File: src/rtl/stream_mux_arb_pkg.sv
// ----------------------------------------------------------------------------
// mux_pkg
//   Shared types and helpers for the stream_mux_arb slice.
//   - mux_mode_e : how the output channel is chosen
//                  (external select, fixed priority, round-robin)
//   - clog2_min1 : index width for a channel count, never less than 1 bit
// ----------------------------------------------------------------------------
package mux_pkg;

    typedef enum logic [1:0] {
        MUX_SEL,
        MUX_PRIO,
        MUX_RR
    } mux_mode_e;

    // A single channel still needs a 1-bit index so that sel/out_ch exist.
    function automatic int clog2_min1(input int n);
        return (n > 1) ? $clog2(n) : 1;
    endfunction

endpackage : mux_pkg

File: src/rtl/stream_mux_arb_if.sv
// ----------------------------------------------------------------------------
// stream_mux_arb_if
//   Bundle of the N:1 stream selector's producer and consumer handshakes.
//   Ports (all logic):
//     sel       CH_W          channel select (external-select mode only)
//     in_valid  N_CH          per-channel request
//     in_data   N_CH*DAT_W    packed, channel i at [i*DAT_WIDTH +: DAT_WIDTH]
//     in_ready  N_CH          per-channel accept, one-hot or zero
//     out_valid 1             output register holds a word
//     out_data  DAT_WIDTH     registered selected data
//     out_ch    CH_W          channel index of out_data
//     out_ready 1             downstream accept
//   Modports:
//     master : the environment (producers + consumer) driving the selector
//     slave  : the selector itself
// ----------------------------------------------------------------------------
interface stream_mux_arb_if
    import mux_pkg::*;
#(
    parameter int DAT_WIDTH = 32,
    parameter int N_CH      = 4
);
    localparam int CH_W = clog2_min1(N_CH);

    logic [CH_W-1:0]           sel;
    logic [N_CH-1:0]           in_valid;
    logic [N_CH*DAT_WIDTH-1:0] in_data;
    logic [N_CH-1:0]           in_ready;
    logic                      out_valid;
    logic [DAT_WIDTH-1:0]      out_data;
    logic [CH_W-1:0]           out_ch;
    logic                      out_ready;

    modport master (
        output sel, in_valid, in_data, out_ready,
        input  in_ready, out_valid, out_data, out_ch
    );

    modport slave (
        input  sel, in_valid, in_data, out_ready,
        output in_ready, out_valid, out_data, out_ch
    );

endinterface : stream_mux_arb_if

File: src/rtl/stream_mux_arb_rr_arbiter.sv
// ----------------------------------------------------------------------------
// rr_arbiter
//   Combinational rotating-priority arbiter. Scans req starting at ptr,
//   wrapping modulo N_CH, and grants the first asserted request.
//   With ptr tied to zero it degenerates to fixed priority (ch0 highest).
//   Ports:
//     req    in   N_CH   request vector
//     ptr    in   CH_W   first index to consider (must be < N_CH)
//     grant  out  N_CH   one-hot grant, zero when no request
//     idx    out  CH_W   binary index of the granted channel (0 if none)
// ----------------------------------------------------------------------------
module rr_arbiter
    import mux_pkg::*;
#(
    parameter int N_CH = 4,
    localparam int CH_W = clog2_min1(N_CH)
) (
    input  logic [N_CH-1:0] req,
    input  logic [CH_W-1:0] ptr,
    output logic [N_CH-1:0] grant,
    output logic [CH_W-1:0] idx
);

    logic [CH_W:0]   cand_wide;
    logic [CH_W-1:0] cand;
    logic            found;

    always_comb begin
        grant     = '0;
        idx       = '0;
        found     = 1'b0;
        cand_wide = '0;
        cand      = '0;
        for (int i = 0; i < N_CH; i++) begin
            // ptr + i folded back into [0, N_CH): one extra bit avoids overflow.
            cand_wide = {1'b0, ptr} + (CH_W+1)'(i);
            if (cand_wide >= (CH_W+1)'(N_CH)) begin
                cand_wide = cand_wide - (CH_W+1)'(N_CH);
            end
            cand = cand_wide[CH_W-1:0];
            if (!found && req[cand]) begin
                found       = 1'b1;
                grant[cand] = 1'b1;
                idx         = cand;
            end
        end
    end

endmodule : rr_arbiter

File: src/rtl/stream_mux_arb.sv
// ----------------------------------------------------------------------------
// stream_mux_arb
//   N:1 stream selector with per-channel valid/ready and one registered
//   output stage. The winning channel comes from an external select, a fixed
//   priority or a round-robin pointer, depending on MODE. One word per cycle
//   is sustained while out_ready is high; the output word is held under
//   back-pressure.
//   Ports:
//     clk    in   1      rising-edge clock
//     rst_n  in   1      asynchronous active-low reset
//     bus    slave modport of stream_mux_arb_if
//            (sel, in_valid, in_data, in_ready,
//             out_valid, out_data, out_ch, out_ready)
// ----------------------------------------------------------------------------
module stream_mux_arb
    import mux_pkg::*;
#(
    parameter int        DAT_WIDTH = 32,
    parameter int        N_CH      = 4,
    parameter mux_mode_e MODE      = MUX_RR,
    localparam int       CH_W      = clog2_min1(N_CH)
) (
    input logic              clk,
    input logic              rst_n,
    stream_mux_arb_if.slave  bus
);

    if (N_CH < 1) begin : g_bad_nch
        $error("stream_mux_arb: N_CH must be at least 1");
    end
    if (MODE != MUX_SEL && MODE != MUX_PRIO && MODE != MUX_RR) begin : g_bad_mode
        $error("stream_mux_arb: MODE is not a mux_mode_e value");
    end

    logic [N_CH-1:0]      arb_grant;
    logic [CH_W-1:0]      arb_idx;
    logic [CH_W-1:0]      arb_ptr;
    logic [CH_W-1:0]      rr_ptr;

    logic [N_CH-1:0]      grant;
    logic [CH_W-1:0]      gidx;
    logic                 load_en;
    logic [DAT_WIDTH-1:0] sel_data;

    logic                 vld_p1;
    logic [DAT_WIDTH-1:0] data_p1;
    logic [CH_W-1:0]      ch_p1;

    // Fixed priority is the rotating arbiter with the pointer pinned at 0.
    assign arb_ptr = (MODE == MUX_RR) ? rr_ptr : '0;

    rr_arbiter #(
        .N_CH (N_CH)
    ) u_arb (
        .req   (bus.in_valid),
        .ptr   (arb_ptr),
        .grant (arb_grant),
        .idx   (arb_idx)
    );

    // ---- stage p0: grant and data select (combinational) ----
    // Grant never looks at out_ready; back-pressure is applied only through
    // load_en on in_ready and on the register enable.
    always_comb begin
        grant = '0;
        gidx  = '0;
        if (MODE == MUX_SEL) begin
            // Out-of-range select grants nothing and so accepts nothing.
            if (int'(bus.sel) < N_CH) begin
                grant[bus.sel] = bus.in_valid[bus.sel];
                gidx           = bus.sel;
            end
        end else begin
            grant = arb_grant;
            gidx  = arb_idx;
        end
    end

    // AND-OR over the one-hot grant keeps the data path free of priority logic.
    always_comb begin
        sel_data = '0;
        for (int i = 0; i < N_CH; i++) begin
            sel_data = sel_data
                     | (bus.in_data[i*DAT_WIDTH +: DAT_WIDTH] & {DAT_WIDTH{grant[i]}});
        end
    end

    // The register can take a word when it is empty or being drained now.
    assign load_en = !vld_p1 || bus.out_ready;

    // rst_n gates in_ready so nothing is acknowledged while reset is held.
    assign bus.in_ready = grant & {N_CH{load_en & rst_n}};

    // ---- stage p1: output register ----
    always_ff @(posedge clk or negedge rst_n) begin
        if (!rst_n) begin
            vld_p1  <= 1'b0;
            data_p1 <= '0;
            ch_p1   <= '0;
        end else if (load_en) begin
            if (|grant) begin
                vld_p1  <= 1'b1;
                data_p1 <= sel_data;
                ch_p1   <= gidx;
            end else begin
                vld_p1  <= 1'b0;
            end
        end
    end

    // Round-robin pointer advances only on an actual transfer, to the
    // channel after the winner.
    always_ff @(posedge clk or negedge rst_n) begin
        if (!rst_n) begin
            rr_ptr <= '0;
        end else if (MODE == MUX_RR && load_en && (|grant)) begin
            rr_ptr <= (int'(gidx) == N_CH - 1) ? '0 : gidx + 1'b1;
        end
    end

    assign bus.out_valid = vld_p1;
    assign bus.out_data  = data_p1;
    assign bus.out_ch    = ch_p1;

endmodule : stream_mux_arb

File: src/flat_wrapper.sv
// flat-port wrapper written by rule: the top's interface ports become plain ports
module stream_mux_arb_flat import mux_pkg::*;
#(
    parameter int        DAT_WIDTH = 32,
    parameter int        N_CH      = 4,
    parameter mux_mode_e MODE      = MUX_RR,
    localparam int       CH_W      = clog2_min1(N_CH)
)
  (clk, rst_n, bus_sel, bus_in_valid, bus_in_data, bus_out_ready, bus_in_ready, bus_out_valid, bus_out_data, bus_out_ch);
  stream_mux_arb_if #(.DAT_WIDTH(DAT_WIDTH), .N_CH(N_CH)) bus_i ();
  input logic clk;
  input logic rst_n;
  input wire logic [$bits(bus_i.sel)-1:0] bus_sel;
  input wire logic [$bits(bus_i.in_valid)-1:0] bus_in_valid;
  input wire logic [$bits(bus_i.in_data)-1:0] bus_in_data;
  input wire logic [$bits(bus_i.out_ready)-1:0] bus_out_ready;
  output wire logic [$bits(bus_i.in_ready)-1:0] bus_in_ready;
  output wire logic [$bits(bus_i.out_valid)-1:0] bus_out_valid;
  output wire logic [$bits(bus_i.out_data)-1:0] bus_out_data;
  output wire logic [$bits(bus_i.out_ch)-1:0] bus_out_ch;
  assign bus_i.sel = bus_sel;
  assign bus_i.in_valid = bus_in_valid;
  assign bus_i.in_data = bus_in_data;
  assign bus_i.out_ready = bus_out_ready;
  assign bus_in_ready = bus_i.in_ready;
  assign bus_out_valid = bus_i.out_valid;
  assign bus_out_data = bus_i.out_data;
  assign bus_out_ch = bus_i.out_ch;
  stream_mux_arb #(.DAT_WIDTH(DAT_WIDTH), .N_CH(N_CH), .MODE(MODE)) u_core (.clk(clk), .rst_n(rst_n), .bus(bus_i));
endmodule
File: config.mk
export PLATFORM = asap7
export DESIGN_NAME = stream_mux_arb_flat
export DESIGN_NICKNAME = d
export VERILOG_FILES = /design/src/rtl/stream_mux_arb_pkg.sv /design/src/rtl/stream_mux_arb_if.sv /design/src/rtl/stream_mux_arb_rr_arbiter.sv /design/src/rtl/stream_mux_arb.sv /design/src/flat_wrapper.sv
export SDC_FILE = /design/constraint.sdc
export NUM_CORES = 1
export LEC_CHECK = 0
export CAP_MARGIN = 10
export CORE_UTILIZATION = 40
export CORNER = TC
export DETAILED_ROUTE_END_ITERATION = 12
export DONT_BUFFER_PORTS = 1
export GPL_ROUTABILITY_DRIVEN = 0
export GPL_TIMING_DRIVEN = 0
export PLACE_DENSITY_LB_ADDON = 0.25
export SLEW_MARGIN = 20
export SYNTH_ARGS = -nofsm -noshare
export SYNTH_HDL_FRONTEND = slang
export SYNTH_SLANG_ARGS = --single-unit
File: constraint.sdc
# times in ps, capacitances in fF
create_clock -name clk -period 1010 [get_ports clk]
set_clock_uncertainty 15 [all_clocks]
set_input_delay 303 -clock clk [delete_from_list [all_inputs] [get_ports clk]]
set_output_delay 303 -clock clk [all_outputs]
set_load 1 [all_outputs]
==> results of run 1 <==
final cells by class:
type | count | area [µm²] | share of cell area (%)
inverters | 140 | 6.167 | 13.30
clock buffers | 8 | 0.8456 | 1.824
multi-input cells | 134 | 18.39 | 39.65
well taps | 74 | 2.158 | 4.654
flip-flops and latches | 37 | 14.03 | 30.25
plain buffers | 23 | 3.164 | 6.824
tie cells | 37 | 1.618 | 3.491
Yosys cell counts, drive strengths merged:
cell type	instances
OR3	1
NAND2	3
AND3	2
INV	140
NOR2	1
AND2	5
OA222	33
DFFASRHQN	37
BUF	23
OR4	1
AO22	1
AO21	8
AO221	4
AOI21	34
TIEHI	1
OA31	1
OR2	2
AOI22	34
AOI211	1
OA21	1
OAI21	2
cell families after synthesis:
| kind of cell | count (synthesis) | share of synthesized area [%] |
|---|---|---|
| DFF | 37 | 33.57 |
| AOI/OAI and AO/OA | 119 | 40.37 |
| other | 1 | 0.1047 |
| buffers and inverters | 163 | 22.33 |
| and+or+nand+nor | 15 | 3.629 |
worst max-delay path by stage:
| stage | from | end | slack (ps) |
|---|---|---|---|
| 2_1_floorplan | bus_in_valid[1] | bus_in_ready[2] | 217 |
| 3_3_place_gp | bus_in_valid[1] | bus_in_ready[2] | 200 |
| 3_5_place_dp | bus_in_valid[1] | bus_in_ready[2] | 199 |
| 4_1_cts | bus_in_valid[1] | bus_in_ready[2] | 200 |
| 5_1_grt | bus_in_valid[1] | bus_in_ready[2] | 194 |
| 6_report | bus_in_valid[1] | bus_in_ready[2] | 199 |
worst max-delay path, cell delays in order:
cell and delay [ps]:
BUFx6f 17, OR3x1 30, OA31x2 29, AOI21x1 48
BUFx6f 40, AND2x2 24
metal layers:
metal,vias to the layer above,share of wire [%],track usage (%),wire [µm]
M7,-,0,0,0
M6,0,0,0,0
M1,1157,-,-,-
M5,0,8.7,4.339,96
M2,1745,35,17.98,382
M3,254,43,16.13,475
M4,104,13,4.678,146
layout by cell type, fill, tap and decap left out, drive strengths merged:
| cell | Yosys | routed |
|---|---|---|
| BUF | 23 | 31 |
| AND2 | 5 | 5 |
| AO22 | 1 | 1 |
| OR2 | 2 | 2 |
| AOI22 | 34 | 34 |
| AND3 | 2 | 2 |
| AO221 | 4 | 4 |
| OA31 | 1 | 1 |
| OR3 | 1 | 1 |
| INV | 140 | 140 |
| DFFASRHQN | 37 | 37 |
| OR4 | 1 | 1 |
| NAND2 | 3 | 3 |
| OA222 | 33 | 33 |
| OAI21 | 2 | 2 |
| NOR2 | 1 | 1 |
| OA21 | 1 | 1 |
| AOI21 | 34 | 34 |
| AOI211 | 1 | 1 |
| TIEHI | 1 | 37 |
| AO21 | 8 | 8 |
state kept, by name, summed over array words and instances (netlist names):
register	count
u_core.bus.out_data	32
u_core.arb_ptr	2
u_core.bus.out_ch	2
u_core.bus.out_valid	1
metrics by stage:
step                      total power, µW  worst slack [ps]
after floorplan                     111.7             217.5
after global placement              118.8             200.3
after detailed placement            119.4             199.4
after CTS                           148.0             199.7
after global routing                153.0             194.2
final                               146.3             199.3
power by group:
part	internal (µW)	switching, µW
logic	27.1	32.6
clock network	14.3	14.6
registers	50.7	7.00
total	92.0	54.3
==> results.md, run 1 <==
* Post-CTS setup buffer count at 0
* Fill count at 554
* Achievable clock frequency at 1.234 GHz
* Post-Syn Area per Cell at 0.1247 µm²
* Ant. Diodes at 0
* CTS Buffer Depth at 2
* Hold Path Class: flop to flop
* Final Hold Slack at 40.04 ps
* Leading area contributor after synthesis: DFFASRHQNx1
* Max Cap Viol at 0
* CP required at 692 ps
* Vias/cell at 7.196
* Die area at 149.3 µm²
* Top cell type's share of synthesized area at 33.57%
* IO Count at 176
* Cells after synthesis at 335
* Hold depth at 1
* Mapped Area at 41.79 µm²
* Startpoint types: input pin
* Share of cells above drive strength 1 at 20.58%
* Peak supply drop at 845.8 µV
* Remaining Overflow, GRT at 0
* Number of global-route vias before repair at 3322
* Worst R2R Start: u_core.arb_ptr[1]$_DFFE_PN0P_
* First-pass GRT wire length at 1.628 mm
* # nets final at 515
* PD cells at 3156 nW/µm²
* Fin Setup TNS at 0 ps
* Worst R2R Path Depth at 7
* WL/cell at 2.428 µm
* Unrepaired setup endpoints after global routing: no
* Die width at 12.22 µm
* Die extent in y at 12.22 µm
* Final Routed Wirelength at 1.100 mm
* Sequential share of the synthesized area at 33.57%
* Row Count at 37
* CTS tree: built
* Yosys warns at 1
* Critical path class: input pin to output port
* Leading post-synthesis cells by cell area: DFFASRHQNx1 34%, INVx1 15%, OA222x2 14%
* Via count at 3260
* CTS H-tree depth at 2
* Design Area, Final at 46.36 µm²
* PostCTS Resize Cnt at 0
* R2R setup slack at 717 ps
* Hold Crit Endpoint: u_core.bus.out_data[4]$_DFFE_PN0P_
* Num CTS Buffers at 5
* Worst-path clk slew at 36 ps
* FF-to-FF End: u_core.bus.out_data[2]$_DFFE_PN0P_
* Synthesized flop and latch total at 37
* Post-CTS Hold Fix Bufs at 0
* 1st-iter DRT viols at 75
* HP Start: u_core.bus.out_data[4]$_DFFE_PN0P_
* Initial Util at 41.20%
* Num Clock Sinks at 37
* DP Area at 45.52 µm²
* Final setup fails at 0
* Max Slew Vio Count at 0
* Slew margin rel. at 70.12%
* Fin cells at 453
* Final hold violation count at 0
* Worst Tran Pin Value at 95.61 ps
* Drt first pass iters at 3
* Worst EP arrival at 493 ps
* DP HPWL at 872.7 µm
* GRT Util Overall at 8.705%
* Skew-Pair Late Insertion Delay at 53 ps
* I/O Buffers at 0
* Root buffer cell: BUFx2
* Yosys cell types at 30
* Leakage at 0.02837 µW
* Core area at 101.4 µm²
* Fin crit share at 80.27%
* Maximum fanout along the worst path at 10
* Post-route ant nets at 0
* Tmin final at 810.7 ps
* Largest net degree at the start of global routing at 39
* Setup crit end kind: output port
* Outcome: complete, no violations
* Fin util at 45.72%
* Cells after DPL at 445
* Area Growth Syn to Fin at 10.96%
* Residual DRC at 0
(Power assumes the default switching activity.)
==> inputs of run 2 (changes only) <==
--- a/config.mk
+++ b/config.mk
@@ -5,6 +5,7 @@
 export SDC_FILE = /design/constraint.sdc
 export NUM_CORES = 1
 export LEC_CHECK = 0
+export ABC_AREA = 1
 export CAP_MARGIN = 10
 export CORE_UTILIZATION = 40
 export CORNER = TC
==> constraint.sdc (replaced) <==
# times in ps, capacitances in fF
create_clock -name clk -period 815 [get_ports clk]
set_clock_uncertainty 15 [all_clocks]
set_input_delay 244.5 -clock clk [delete_from_list [all_inputs] [get_ports clk]]
set_output_delay 244.5 -clock clk [all_outputs]
set_load 1 [all_outputs]
==> run 2 against run 1 <==
Die area up 31%. Worst setup slack worse by 130 ps. Sequential share of layout area is 7.8 points lower. Critical path type unchanged. Critical endpoint is now bus_in_ready[3]. Largest cell class unchanged.
==> results.md, run 2 <==
* Outcome: complete, no violations
* Yosys cell types at 27
* Synthesized flop and latch total at 37
* Die area at 196.2 µm²
* Max Slew Vio Count at 0
* Remaining Overflow, GRT at 0
* Core area at 141.8 µm²
* Worst Tran Pin Value at 72.71 ps
* Final Routed Wirelength at 1.412 mm
* Post-Syn Area per Cell at 0.1184 µm²
* Achievable clock frequency at 1.343 GHz
* CP required at 556 ps
* Leading area contributor after synthesis: OAI21x1
* Design Area, Final at 62.56 µm²
* Die extent in y at 14.01 µm
* CTS tree: built
* Worst EP arrival at 485 ps
* Mapped Area at 57.66 µm²
* Final hold violation count at 0
* Via count at 4122
* Most frequent cells after synthesis: 174 x OAI21x1, 76 x NAND2x1, 71 x INVx1, 50 x NOR2x1, 37 x DFFASRHQNx1
* Cells after synthesis at 487
* Hold Path Class: flop to flop
* Area Growth Syn to Fin at 8.495%
* Buf/Inv on CP at 2
* Register area at 14.03 µm²
* CTS H-tree depth at 2
* Slew margin rel. at 77.28%
* WL/cell at 2.285 µm
* Fin Setup TNS at 0 ps
* Drt first pass iters at 3
* Critical path's largest stage delay at 53 ps
* Top cell type's share of synthesized area at 35.20%
* Final setup fails at 0
* # nets final at 667
* Most frequent cells in the layout: 174 x OAI21x1, 76 x NAND2x1, 71 x INVx1
* Post-route ant nets at 0
* Most instantiated library cell after synthesis: OAI21x1
* Ant. Diodes at 0
* Setup WS post-layout at 70.41 ps
* Max reg flops at 32
* Fin crit share at 91.36%
* Startpoint types: input pin
* Leading post-synthesis cells by cell area: OAI21x1 35%, DFFASRHQNx1 24%, NAND2x1 12%
* Maximum fanout along the worst path at 10
* PostCTS Resize Cnt at 0
* Area of the multi-input gates at 36.67 µm²
* Cell class contributing the biggest share of worst-path delay: simple AND/OR/NAND/NOR gates
* Max stage delay cell, worst path: BUFx2
* Synth Flop Type: DFFASRHQNx1
* Crit-path cells: INVx1 -> NOR2x1 -> OAI21x1 -> NAND2x2 -> NOR2x2 -> AOI21x1 -> OAI21x1 -> NAND2x1 -> BUFx2 -> NOR2x1
* DP Area at 61.80 µm²
* Unrepaired setup endpoints after global routing: no
* Setup crit end kind: output port
* Root buffer cell: BUFx4
* Yosys warns at 1
* Post-Place Setup Slack at 66.38 ps
* First-pass GRT wire length at 2.146 mm
* CTS Buffer Depth at 2
* Tmin final at 744.6 ps
* Max Cap Viol at 0
* Num Clock Sinks at 37
* Residual DRC at 0
* Num CTS Buffers at 5
* Largest net degree at the start of global routing at 39
* Skew-Pair Late Insertion Delay at 56 ps
* 1st-iter DRT viols at 66
* I/O Buffers at 0
* Row Count at 44
* Initial Util at 40.67%
* Sequential share of the synthesized area at 24.32%
* GRT Util Overall at 8.878%
* IO Count at 176
* Most common cell after layout, fill and taps aside: OAI21x1
* Die width at 14.01 µm
* Vias/cell at 6.670
* Fin util at 44.13%
* Fill count at 798
* Share of cells above drive strength 1 at 11.89%
* Number of global-route vias before repair at 4101
* Worst-path clk slew at 22 ps
* Post-CTS setup buffer count at 0
* DP HPWL at 1.144 mm
* Post-CTS Hold Fix Bufs at 0
* Post-synth ARST share at 100.0%
* Critical path class: input pin to output port
run 2: changes by cell type in the layout (fill, tap and decap cells not counted), sizes merged, moves of 3 or more:
cell / before / now
AO21: 8 / 2
BUF: 31 / 38
AOI22: 34 / 1
NOR2: 1 / 52
AO221: 4 / 0
AND2: 5 / 8
NAND2: 3 / 81
OA222: 33 / 0
OAI21: 2 / 174
INV: 140 / 77
NAND3: 0 / 6
AOI21: 34 / 8
run 2: final timing paths:
path                                                        from                                   to  slack (ps)  depth (start not counted)
worst min-delay path            u_core.bus.out_ch[0]$_DFFE_PN0P_     u_core.bus.out_ch[0]$_DFFE_PN0P_          41                          1
worst max register to register     u_core.arb_ptr[0]$_DFFE_PN0P_  u_core.bus.out_data[28]$_DFFE_PN0P_         400                         13
worst max-delay path                             bus_in_valid[3]                      bus_in_ready[3]          70                         10
worst min register to register  u_core.bus.out_ch[0]$_DFFE_PN0P_     u_core.bus.out_ch[0]$_DFFE_PN0P_          41                          1
max in group asynchronous                                  rst_n  u_core.bus.out_data[18]$_DFFE_PN0P_         621                          0
min in group asynchronous                                  rst_n   u_core.bus.out_data[3]$_DFFE_PN0P_         147                          0
run 2: kinds of logic (layout without fill, tap and decap cells):
logic type	after synthesis	count (layout)	share of synthesized area (%)
compound gates	187	187	37.90
buf+inv	108	115	12.01
other cells	1	37	0.07585
simple gates	152	152	25.11
xor+xnor	2	2	0.5815
flops	37	37	24.32
run 2: metal layers:
| metal | vias to the layer above | global-route usage (%) | wire, µm |
|---|---|---|---|
| M7 | - | 0 | 0 |
| M6 | 0 | 0 | 0 |
| M5 | 0 | 3.884 | 96 |
| M4 | 92 | 4.289 | 162 |
| M3 | 262 | 16.46 | 614 |
| M2 | 2172 | 19.11 | 539 |
| M1 | 1596 | - | - |
run 2: cell type report:
| cell class | instances | share of cell area, % |
|---|---|---|
| Buffer | 31 | 5.360 |
| Sequential cell | 37 | 22.42 |
| Tap cell | 88 | 4.102 |
| Tie cell | 37 | 2.587 |
| Multi-Input combinational cell | 341 | 58.61 |
| Clock buffer | 7 | 1.212 |
| Inverter | 77 | 5.710 |
run 2: metrics by stage:
step,hold slack (ps),cells
2_1_floorplan,40.00,523
3_3_place_gp,42.39,611
3_5_place_dp,42.36,611
4_1_cts,41.84,618
5_1_grt,43.83,618
6_report,41.14,618
Power of run 2 is not shown: default switching activity piles up to over one toggle a cycle in this logic, so the estimate is an artifact.
==> inputs of run 3 (changes only) <==
--- a/config.mk
+++ b/config.mk
@@ -13,7 +13,6 @@
 export DONT_BUFFER_PORTS = 1
 export GPL_ROUTABILITY_DRIVEN = 0
 export GPL_TIMING_DRIVEN = 0
-export PLACE_DENSITY_LB_ADDON = 0.25
 export SLEW_MARGIN = 20
 export SYNTH_ARGS = -nofsm -noshare
 export SYNTH_HDL_FRONTEND = slang
==> run 3 against run 2 <==
Clock-buffer cell count up 1. Non-clock buffer count unchanged. First-iteration DRC count down 1.5%. Die area unchanged. Sequential share of layout area down 0.083 points. Register-to-register slack about the same. Core utilization up 0.16 points. Hold slack better by 0.53 ps. Maximum frequency down 0.41%. Design area up 0.37%. Critical path depth unchanged. Wire length unchanged.
==> results.md, run 3 (synthesis gave the netlist of run 2 again) <==
* Cell class contributing the biggest share of worst-path delay: simple AND/OR/NAND/NOR gates
* Fill count at 763
* FF-to-FF End: u_core.bus.out_data[7]$_DFFE_PN0P_
* DP HPWL at 1.125 mm
* Worst-path clk slew at 22 ps
* Die width at 14.01 µm
* PostCTS Resize Cnt at 0
* Fin crit share at 91.74%
* Slew margin rel. at 77.63%
* Buf/Inv on CP at 2
* Hold Path Class: flop to flop
* Largest net degree at the start of global routing at 39
* HP Start: u_core.bus.out_ch[0]$_DFFE_PN0P_
* I/O Buffers at 0
* Share of cells above drive strength 1 at 12.05%
* Most frequent cells in the layout: 174 x OAI21x1, 76 x NAND2x1, 71 x INVx1
* WL/cell at 2.281 µm
* IO Count at 176
* Skew-Pair Late Insertion Delay at 56 ps
* Drt first pass iters at 3
* Final hold violation count at 0
* Final setup fails at 0
* Area Growth Syn to Fin at 8.900%
* Worst EP arrival at 488 ps
* Achievable clock frequency at 1.338 GHz
* R2R setup slack at 400 ps
* Remaining Overflow, GRT at 0
* Most common cell after layout, fill and taps aside: OAI21x1
* Number of global-route vias before repair at 4161
* Register area at 14.03 µm²
* Crit-path cells: INVx1 -> NOR2x1 -> NOR2x1 -> NAND2x2 -> AOI21x1 -> AOI21x1 -> OAI21x1 -> NAND2x1 -> BUFx2 -> NOR2x1
* Area of the multi-input gates at 36.67 µm²
* Setup WS post-layout at 67.34 ps
* Num CTS Buffers at 5
* Tmin final at 747.7 ps
* CTS Buffer Depth at 2
* Root buffer cell: BUFx4
* CTS H-tree depth at 2
* Final Hold Slack at 41.67 ps
* Final Routed Wirelength at 1.412 mm
* Max reg flops at 32
* First-pass GRT wire length at 2.148 mm
* Post-Place Setup Slack at 63.64 ps
* Outcome: complete, no violations
* Post-route ant nets at 0
* Maximum fanout along the worst path at 10
* Worst R2R Path Depth at 13
* Max Slew Vio Count at 0
* Unrepaired setup endpoints after global routing: no
* Via count at 4157
* Num Clock Sinks at 37
* 1st-iter DRT viols at 65
* Die area at 196.2 µm²
* CTS tree: built
* CP most frequent cell: NOR2x1
* Hold Crit Endpoint: u_core.bus.out_ch[0]$_DFFE_PN0P_
* Setup crit end kind: output port
* Initial Util at 40.67%
* Critical path class: input pin to output port
* Core area at 141.8 µm²
* Worst Tran Pin Value at 71.59 ps
* Worst R2R Start: u_core.arb_ptr[0]$_DFFE_PN0P_
* Max Cap Viol at 0
* Ant. Diodes at 0
* Hold depth at 1
* Startpoint types: input pin
* Critical path's largest stage delay at 54 ps
* Fin Setup TNS at 0 ps
* Die extent in y at 14.01 µm
* Max stage delay cell, worst path: BUFx2
* GRT Util Overall at 8.880%
* # nets final at 667
* Residual DRC at 0
* Post-CTS setup buffer count at 0
* Vias/cell at 6.716
* CP required at 556 ps
* Post-CTS Hold Fix Bufs at 0
* Row Count at 44
==> run 3: cell count changes in the layout (fill, tap and decap cells not counted), sizes merged <==
cell,before,now
BUF,38,39
==> run 3: worst max path at each step <==
stage	endpoint	slack, ps	start	depth (start not counted)
finish	bus_in_ready[3]	67	bus_in_valid[3]	10
global route	bus_in_ready[3]	50	bus_in_valid[3]	10
CTS	bus_in_ready[3]	64	bus_in_valid[3]	10
detailed placement	bus_in_ready[3]	64	bus_in_valid[3]	10
global placement	bus_in_ready[3]	68	bus_in_valid[3]	10
floorplan	bus_in_ready[3]	96	bus_in_valid[3]	10
==> run 3: cell type report <==
class,instances,share of cell area [%]
multi-input combinational,341,58.39
sequential,37,22.34
inverter,77,5.688
buffer,31,5.340
tap,88,4.086
tie,37,2.577
clock buffer,8,1.579
==> run 3: metrics by stage <==
stage | std cells | cell area [µm²] | util (%)
after CTS | 619 | 62.80 | 44.29
final | 619 | 62.80 | 44.29
after detailed placement | 611 | 61.80 | 43.59
after global routing | 619 | 62.80 | 44.29
after global placement | 611 | 61.80 | 43.59
after floorplan | 523 | 59.24 | -
==> run 3: routing by layer <==
layer	GRT usage, %	up-vias	routed length (µm)
M7	0	-	0
M6	0	0	0
M5	3.565	2	88
M4	4.716	94	171
M3	16.88	258	636
M2	18.51	2206	515
M1	-	1597	-
==> run 3: worst reg2reg max path: stages, from the launching register on <==
cell and delay [ps]:
DFFASRHQNx1 70, BUFx12f 28, NAND2x2 19, INVx1 15, NOR2x1 18, NAND2x2 19
AOI21x1 35, NAND3x1 24, NAND3x1 35, NOR2x1 20, AOI21x1 28, INVx4 26
BUFx12f 30, OAI21x1 17
Power of run 3 is left out for the same reason.
